[src/rtl/cond_increment_stream.sv]
// Two-stage valid/ready pipeline: S1 captures the compare and the widened sum, and S2 applies the per-word mode rule.
// A saturating counter tracks how many delivered words carried the increment.
module cond_increment_stream #(
  parameter int unsigned WIDTH     = 32,
  parameter int unsigned THRESHOLD = 4096,
  parameter int unsigned STEP      = 1,
  parameter int unsigned CNT_W     = 16
) (
  input  logic             clk,
  input  logic             rst_n,
  input  logic             in_valid,
  output logic             in_ready,
  input  logic [WIDTH-1:0] in_data,
  input  logic [1:0]       in_mode,
  output logic             out_valid,
  input  logic             out_ready,
  output logic [WIDTH-1:0] out_data,
  output logic             out_incr,
  output logic             out_ovf,
  input  logic             count_clr,
  output logic [CNT_W-1:0] inc_count
);

  localparam logic [WIDTH-1:0] THR = WIDTH'(THRESHOLD);
  localparam logic [WIDTH:0]   STP = (WIDTH+1)'(STEP);

  typedef enum logic [1:0] {
    M_KEEP   = 2'b00,
    M_SAT    = 2'b01,
    M_CLAMP  = 2'b10,
    M_ALWAYS = 2'b11
  } mode_e;

  typedef struct packed {
    logic [WIDTH-1:0] data;
    mode_e            mode;
    logic             over;
    logic [WIDTH:0]   sum;
  } s1_t;

  typedef struct packed {
    logic [WIDTH-1:0] data;
    logic             incr;
    logic             ovf;
  } s2_t;

  logic [2:1]       vld_pipe_q, vld_pipe_d;
  s1_t              s1_q, s1_d;
  s2_t              s2_q, s2_d;
  logic [CNT_W-1:0] inc_count_q, inc_count_d;

  logic s1_load, s2_load, in_fire, out_fire;
  logic carry;
  s2_t  res;

  always_comb begin
    s2_load  = !vld_pipe_q[2] || out_ready;
    s1_load  = !vld_pipe_q[1] || s2_load;
    // Held low during reset so no word can be accepted into a clearing pipe.
    in_ready = rst_n && s1_load;
    in_fire  = in_valid && in_ready;
    out_fire = vld_pipe_q[2] && out_ready;
  end

  always_comb begin
    res   = '0;
    carry = s1_q.sum[WIDTH];
    case (s1_q.mode)
      M_KEEP: begin
        res.data = s1_q.over ? s1_q.data : s1_q.sum[WIDTH-1:0];
        res.incr = !s1_q.over;
        res.ovf  = !s1_q.over && carry;
      end
      M_SAT: begin
        res.data = s1_q.over ? s1_q.data : (carry ? '1 : s1_q.sum[WIDTH-1:0]);
        res.incr = !s1_q.over;
        res.ovf  = !s1_q.over && carry;
      end
      M_CLAMP: begin
        // Compare uses the carry bit, so a wrapped sum still clamps.
        if (s1_q.over || (s1_q.sum > {1'b0, THR})) res.data = THR;
        else                                        res.data = s1_q.sum[WIDTH-1:0];
        res.incr = !s1_q.over && (s1_q.sum <= {1'b0, THR});
        res.ovf  = 1'b0;
      end
      default: begin
        res.data = s1_q.sum[WIDTH-1:0];
        res.incr = 1'b1;
        res.ovf  = carry;
      end
    endcase
  end

  always_comb begin
    vld_pipe_d  = vld_pipe_q;
    s1_d        = s1_q;
    s2_d        = s2_q;
    inc_count_d = inc_count_q;
    if (s1_load) begin
      vld_pipe_d[1] = in_fire;
      if (in_fire) begin
        s1_d.data = in_data;
        s1_d.mode = mode_e'(in_mode);
        s1_d.over = in_data > THR;
        s1_d.sum  = {1'b0, in_data} + STP;
      end
    end
    if (s2_load) begin
      vld_pipe_d[2] = vld_pipe_q[1];
      if (vld_pipe_q[1]) s2_d = res;
    end
    if (count_clr)
      inc_count_d = '0;
    else if (out_fire && s2_q.incr && (inc_count_q != '1))
      inc_count_d = inc_count_q + 1'b1;
  end

  always_ff @(posedge clk or negedge rst_n) begin
    if (!rst_n) begin
      vld_pipe_q  <= '0;
      s1_q        <= '0;
      s2_q        <= '0;
      inc_count_q <= '0;
    end else begin
      vld_pipe_q  <= vld_pipe_d;
      s1_q        <= s1_d;
      s2_q        <= s2_d;
      inc_count_q <= inc_count_d;
    end
  end

  assign out_valid = vld_pipe_q[2];
  assign out_data  = s2_q.data;
  assign out_incr  = s2_q.incr;
  assign out_ovf   = s2_q.ovf;
  assign inc_count = inc_count_q;

endmodule

[config.mk]
export PLATFORM = ihp-sg13g2
export DESIGN_NAME = cond_increment_stream
export DESIGN_NICKNAME = d
export VERILOG_FILES = /design/src/rtl/cond_increment_stream.sv
export SDC_FILE = /design/constraint.sdc
export NUM_CORES = 1
export LEC_CHECK = 0
export BUFFER_PORTS_ARGS = -buffer_cell sg13g2_buf_2
export CAP_MARGIN = 10
export CORE_MARGIN = 30
export CORE_UTILIZATION = 40
export DETAILED_ROUTE_END_ITERATION = 12
export PLACE_DENSITY = 0.68
export SETUP_SLACK_MARGIN = 0.4
export SLEW_MARGIN = 20
export SYNTH_ARGS = -nofsm -noshare
export SYNTH_HDL_FRONTEND = slang
export SYNTH_SLANG_ARGS = --single-unit
[constraint.sdc]
create_clock -name clk -period 1.15 [get_ports clk]
set_input_delay 0.115 -clock clk [delete_from_list [all_inputs] [get_ports clk]]
set_output_delay 0.115 -clock clk [all_outputs]
set_load 0.03 [all_outputs]
=== Word level (Yosys, flattened, before mapping) ===
Index checks and enable logic that the tools add are counted.

* Register bits: 120
* Logic and storage cells: 42

* Add/sub/neg operators: 2
* Muxes and demuxes: 7
* Equality and inequality tests: 3
* Reduce and logical (&&, ||, !) cells: 17
* $lt $le $gt $ge: 3

{| class="wikitable"
|+ Operators with widths
! kind !! count
|-
| 32-bit 2-to-1 mux || 4
|-
| 34-bit one-hot mux with 3 select lines || 1
|-
| 32-bit by 1-bit adder with 33-bit output (second input constant) || 1
|-
| 33-bit by 13-bit greater-than comparator with 1-bit output (second input constant) || 1
|-
| 33-bit by 13-bit less-or-equal comparator with 1-bit output (second input constant) || 1
|-
| 32-bit by 13-bit greater-than comparator with 1-bit output (second input constant) || 1
|-
| 16-bit 2-to-1 mux || 2
|-
| 16-bit by 1-bit adder with 16-bit output (second input constant) || 1
|-
| 16-bit inequality test (second input constant) || 1
|-
| 1-bit logical AND || 7
|-
| 2-bit AND reduction || 2
|-
| 1-bit zero test || 3
|-
| 1-bit logical OR || 3
|-
| 2-bit by 1-bit == test with 1-bit output (second input constant) || 1
|-
| 2-bit == test (second input constant) || 1
|-
| 2-bit zero test || 1
|-
| 2-bit nonzero test || 1
|}

=== Logic depth before layout (Yosys ltp) ===
Gate-level depths: netlist of the first run.

* Depth after elaboration: 6
* Mapped depth: 9

=== Least setup slack after synthesis of the first run ===
Ideal clock, no wire load.

* Kind: reg-to-reg
* From: reg inc_count_q[0], in the netlist inc_count[0]
* To: reg inc_count_q[12], in the netlist inc_count[12]
* Cell stages (with the launch flop): 6
* Buffers on the path: 0
* Setup slack: -107 ps
* Data arrival time: 1137 ps
* Path through: dfrbpq_1 nand4_1 nor4_2 nand4_1 xor2_1 nor2_2

* Cells in the longest elaborated chain, start to end: 3
* Elaborated cells on any way between the ends: 6
* Classes of those cells: 1 x add/sub; 1 x eq/ne; 2 x mux; 2 x reduce/logical

{| class="wikitable"
|+ RTL lines
! element !! RTL line !! text
|-
| start, declared || 50 || <nowiki>logic [CNT_W-1:0] inc_count_q, inc_count_d;</nowiki>
|-
| start signal, assigned || 128 || <nowiki>inc_count_q <= inc_count_d;</nowiki>
|-
| 16-bit by 1-bit adder with 16-bit output / 16-bit inequality test (equally long branches) || 115, 114 ||
|-
| 16-bit 2-to-1 mux / 1-bit logical AND (equally long branches) || 114 || <nowiki>else if (out_fire && s2_q.incr && (inc_count_q != '1))</nowiki>
|-
| 16-bit 2-to-1 mux / 2-bit nonzero test (equally long branches) || n/a ||
|}

Parallel ways exist; a longest one is shown, timed or not. The select of a mux whose other input is x is not followed.
A chain may end at the register's enable or synchronous reset.

=== Worst setup path after layout of the first run ===
* From: reg s1_q[17] (netlist bit)
* To: reg s2_q (netlist bit out_data[9])

* Cells in the longest elaborated chain, start to end: 4

{| class="wikitable"
|+ RTL lines
! element !! RTL line !! text
|-
| start, declared || 48 || <nowiki>s1_t s1_q, s1_d;</nowiki>
|-
| start signal, assigned || 121 || <nowiki>s1_q <= '0;</nowiki>
|-
| start signal, assigned || 126 || <nowiki>s1_q <= s1_d;</nowiki>
|-
| 33-bit by 13-bit greater-than comparator with 1-bit output || 81 || <nowiki>if (s1_q.over || (s1_q.sum > {1'b0, THR})) res.data = THR;</nowiki>
|-
| 1-bit logical OR || 81 ||
|-
| 32-bit 2-to-1 mux || 81 ||
|-
| 34-bit one-hot mux with 3 select lines || 68 || <nowiki>case (s1_q.mode)</nowiki>
|-
| end signal, assigned || 122 || <nowiki>s2_q <= '0;</nowiki>
|-
| end signal, assigned || 127 || <nowiki>s2_q <= s2_d;</nowiki>
|-
| end, declared || 49 || <nowiki>s2_t s2_q, s2_d;</nowiki>
|}

No other way between the ends.

==> impl_metrics.ini, run 1 <==
[status]
status = finished with violations
violations = fanout limit, setup timing

[worst_setup_path]
arrival_ns = 1.51
worstSetupPathType = reg -> reg
cp-start-kind = flop
cp.required_ns = 1.38
end_kind = flop
critPathMaxFanout = 8
worst-r2r-setup-slack_ns = -0.13

[sta]
finalClockSkew_ns = 0.00884
slew_viol_final = 0
tightestPinTransition_ns = 0.281
finalHoldViolations = 0
setup_ws_ns = -0.132
hold_ws_ns = 0.0310
rsz0062_at_grt = true
setup_viol = 14
drv_fanout = 1
period_share_pct = 111
final.setup.tns_ns = -1.08
fmax_mhz = 780
min_period_ns = 1.28
max_slew_margin_pct = 88.8

[synth]
ys_seq_area_share_pct = 50.7
netlist_area_um2 = 11600
netlist-cell-type-count = 31
synth_top_area_cell = dfrbpq_1
synth.area.top_cells = dfrbpq_1 51%, o21ai_1 8.1%, nand2_1 6.6%
syn_inst = 686
syn_avg_cell_area_um2 = 16.9
synthFlopType = dfrbpq_1
synth_nets = 725
synth.yosys.warnings = 1
synth_seq_cells = 120
synth_top_area_share_pct = 50.7

[layout]
fin_nets = 1077
fillers = 1160
diodes = 0
area_growth_syn_to_layout_pct = 63.7
layout_common_cells = 157 x buf_1, 111 x buf_8, 104 x o21ai_1, 65 x buf_2, 61 x dfrbpq_1
layoutNonFillerInstCount = 1047
layout_commonest_cell = buf_1
layout-drive-gt1-share_pct = 42.3

[floorplanning]
num_io_pins = 91
dieArea_um2 = 53000
placementRows = 44
die_y_um = 230
tap_cells = 0
die_x_um = 230
core_um2 = 28300
start_util_pct = 41.0

[placement]
place_inst = 876
post-place-ws_ns = -0.149
numPortBuffers = 90
dp_hpwl_um = 20400
gp_congestion = 0.528

[detailed_routing]
wl_per_cell_um = 32.6
first_iter_violations = 460
ant_nets = 0
firstDrtPassIters = 5
via_per_inst = 6.41
wl_um = 34100
drc = 0
via_count = 6715

[global_route]
grt_usage_pct = 7.72
gr-total-overflow = 0
grt_pass1_vias = 6472
grt_pass1_wl_um = 45800
grt_max_degree = 17
antenna_found_initial = 0

[clock_tree]
clock_latency_ns = 0.37
path_clk_slew_ns = 0.03
cts_tree = done
cts_made_buffers = 49
clockRootBuffer = buf_8
cts_sinks = 120
cts_buffer_depth = 3
cts_htree_levels = 5

[power]
p_leak_nw = 820
max-vdd-ir-drop_mv = 25.2
powerDensity_nw_per_um2 = 885

[worst_hold_path]
hp-class = in -> reg

[job]
cap_violations = 0
[state kept, by name (all words and copies together), names as in the netlist]
signal,count
carry,1
inc_count,16
out_data,32
out_incr,1
out_ovf,1
s1_q,67
vld_pipe_q,2
[worst paths after layout]
path                             startpoint          end  cells past startpoint
worst max-delay path               s1_q[17]  out_data[9]                      6
worst min-delay path            in_data[28]     s1_q[64]                      3
worst max register to register     s1_q[17]  out_data[9]                      6
worst min register to register     s1_q[46]     s1_q[46]                      2
max in group asynchronous             rst_n     s1_q[62]                      4
min in group asynchronous             rst_n     s1_q[41]                      2
[logic make-up (layout without fill, tap and decap cells)]
| kind of cell | Yosys count | count (layout) | share of synthesized area, % |
|---|---|---|---|
| and+or+nand+nor | 289 | 289 | 23.1 |
| AOI/OAI and AO/OA | 132 | 132 | 10.5 |
| DFF | 120 | 120 | 50.7 |
| buffers and inverters | 72 | 433 | 5.53 |
| xor gates and xnor gates | 42 | 42 | 5.26 |
| muxes | 31 | 31 | 4.85 |
[repair_timing]
action / 4_1_cts / 5_1_grt
gates resized for setup: 338 / 77
setup buffers: 65 / 28
pin swaps: 50 / 38
hold endpoints to repair: 22 / 1
hold buffers: 17 / 1
setup endpoints to repair: 171 / 171
[metal layers]
layer	GRT usage, %	vias to the layer above	wire length [µm]
Metal5	0	-	18
Metal4	0.201	3	2170
Metal3	12.5	293	14800
Metal2	18.8	3218	17200
Metal1	-	3201	-
[final cells by class]
type,count,area (µm²),share of cell area [%]
Timing Repair Buffer,362,5630,29.7
Multi-Input combinational cell,494,5730,30.2
Clock inverter,8,43.5,0.229
Clock buffer,52,1530,8.04
Sequential cell,120,5990,31.5
Inverter,11,59.9,0.315
[cell usage after synthesis, types with 11 or more instances]
master and n:
nor2b_1 36, nand4_1 13, nand3_1 19, nand2_1 106
nor2_1 16, a21oi_1 23, o21ai_1 104, buf_2 17
inv_1 11, xnor2_1 22, xor2_1 20, nor4_1 15
nor3_1 42, dfrbpq_1 120, mux2_1 31, buf_1 33
[worst max-delay path: stages (launching register included)]
cell	delay, ns
dfrbpq_2	0.18
nor4_2	0.18
nand4_1	0.17
nor4_2	0.22
a21oi_2	0.14
buf_4	0.12
o21ai_1	0.12
[where the power goes]
group / total (mW) / internal [mW] / switching [mW]
Clock: 5.92 / 4.17 / 1.75
Sequential: 7.11 / 6.68 / 0.437
Combinational: 3.77 / 2.04 / 1.74
[per-stage QoR]
| step | area, µm² | util (%) | power [mW] |
|---|---|---|---|
| global placement | 13300 | 47.1 | 9.08 |
| CTS | 18100 | 64.0 | 16.2 |
| finish | 19000 | 67.2 | 16.8 |
| detailed placement | 13300 | 47.2 | 9.12 |
| global route | 19000 | 67.2 | 17.3 |
| floorplan | 12500 | - | 8.36 |
Note: power is estimated with default switching activity, not from simulation.
==> run 2, diff against run 1 <==
==> constraint.sdc (replaced) <==
create_clock -name clk -period 1.15 [get_ports clk]
set_input_delay 0.115 -clock clk [delete_from_list [all_inputs] [get_ports clk]]
set_output_delay 0.115 -clock clk [all_outputs]
set_load 0.01 [all_outputs]
==> impl_metrics.ini, run 2 (synthesis gave the netlist of run 1 again) <==
[power]
powerDensity_nw_per_um2 = 862
max-vdd-ir-drop_mv = 14.0
p_total_mw = 16.1
p_leak_nw = 830

[global_route]
grt_usage_pct = 7.62
grt_max_degree = 17
grt_pass1_vias = 6422
gr-total-overflow = 0
grt_pass1_wl_um = 45500
antenna_found_initial = 0

[detailed_routing]
firstDrtPassIters = 4
wl_um = 33500
via_per_inst = 6.25
wl_per_cell_um = 31.7
drc = 0
first_iter_violations = 335
via_count = 6584
ant_nets = 0

[layout]
fin_util_pct = 66.2
layout-drive-gt1-share_pct = 40.0
finish.instance_area_um2 = 18700
regMostFlops = s1_q
layout_commonest_cell = buf_1
layout_common_cells = 169 x buf_1, 104 x o21ai_1, 100 x buf_8, 79 x buf_2, 73 x dfrbpq_1
largest_reg_flops = 67
diodes = 0
fin_nets = 1086
area_growth_syn_to_layout_pct = 61.3

[worst_hold_path]
hp-class = in -> reg

[floorplanning]
start_util_pct = 41.0
core_um2 = 28300
tap_cells = 0
placementRows = 44
dieArea_um2 = 53000
die_y_um = 230
die_x_um = 230
num_io_pins = 91

[worst_setup_path]
cp.required_ns = 1.37
cp-start-kind = flop
arrival_ns = 1.48
end_kind = flop
worstSetupPathType = reg -> reg
critPathMaxFanout = 8

[clock_tree]
cts_sinks = 120
cts_made_buffers = 49
path_clk_slew_ns = 0.02
clockRootBuffer = buf_8
clock_latency_ns = 0.37
cts_htree_levels = 5
cts_buffer_depth = 3
cts_tree = done

[placement]
dp_hpwl_um = 20000
place_area_um2 = 13300
post-place-ws_ns = -0.0519
gp_congestion = 0.530
numPortBuffers = 90

[sta]
period_share_pct = 110
min_period_ns = 1.26
rsz0062_at_grt = true
final.setup.tns_ns = -1.15
max_slew_margin_pct = 89.1
setup_viol = 22
setup_ws_ns = -0.113
drv_fanout = 1
slew_viol_final = 0
finalClockSkew_ns = 0.00854
finalHoldViolations = 0
fmax_mhz = 792
tightestPinTransition_ns = 0.274

[status]
violations = fanout limit, setup timing
status = finished with violations

[job]
cap_violations = 0
run 2: final cells by class:
class / count / area (µm²)
fill: 1164 / 9560
sequential: 120 / 5960
multi-input combinational: 494 / 5730
timing repair buffer: 371 / 5390
clock buffer: 50 / 1510
inverter: 11 / 59.9
clock inverter: 8 / 43.5
run 2: repair_timing:
item | in CTS | in global routing
hold buffers | 17 | 0
cloned | 0 | 0
pin swaps | 65 | 42
endpoints found under the setup margin | 171 | 171
hold endpoints to repair | 20 | 0
setup buffers | 76 | 35
gates resized for setup | 241 | 81
run 2: per-stage QoR:
step                      hold WS (ns)  cells
after floorplan                  0.212    686
after global placement           0.272    868
after detailed placement         0.276    868
after CTS                      0.00191   1019
after global routing            0.0222   1054
final                           0.0264   1054
run 2: power breakdown:
group	switching (mW)	total, mW	internal [mW]
Combinational	1.43	3.21	1.79
Sequential	0.400	7.05	6.65
Clock	1.71	5.86	4.15
run 2: layer usage:
layer | track usage (%) | share of wire [%] | wire length (µm) | vias to the layer above
Metal1 | - | - | - | 3209
Metal2 | 18.4 | 52 | 17300 | 3091
Metal3 | 12.4 | 43 | 14300 | 284
Metal4 | 0.369 | 5.4 | 1820 | 0
Metal5 | 0 | 0 | 0 | -
run 2: worst paths after layout:
| kind | start | to | slack, ns | cells after the start |
|---|---|---|---|---|
| max reg2reg | s1_q[15] | out_data[11] | -0.11 | 6 |
| min in group asynchronous | rst_n | out_data[14] | 0.11 | 2 |
| max in group asynchronous | rst_n | inc_count[2] | 0.47 | 4 |
| min reg2reg | s1_q[46] | s1_q[46] | 0.30 | 2 |
| max | s1_q[15] | out_data[11] | -0.11 | 6 |
| min | in_data[18] | s1_q[18] | 0.03 | 3 |
run 2: worst max-delay path: stages (launching register included):
cell and delay [ns]:
dfrbpq_2 0.19, nor4_2 0.17, nand4_1 0.18, nor4_2 0.19
a21oi_2 0.15, buf_4 0.13, o21ai_1 0.12
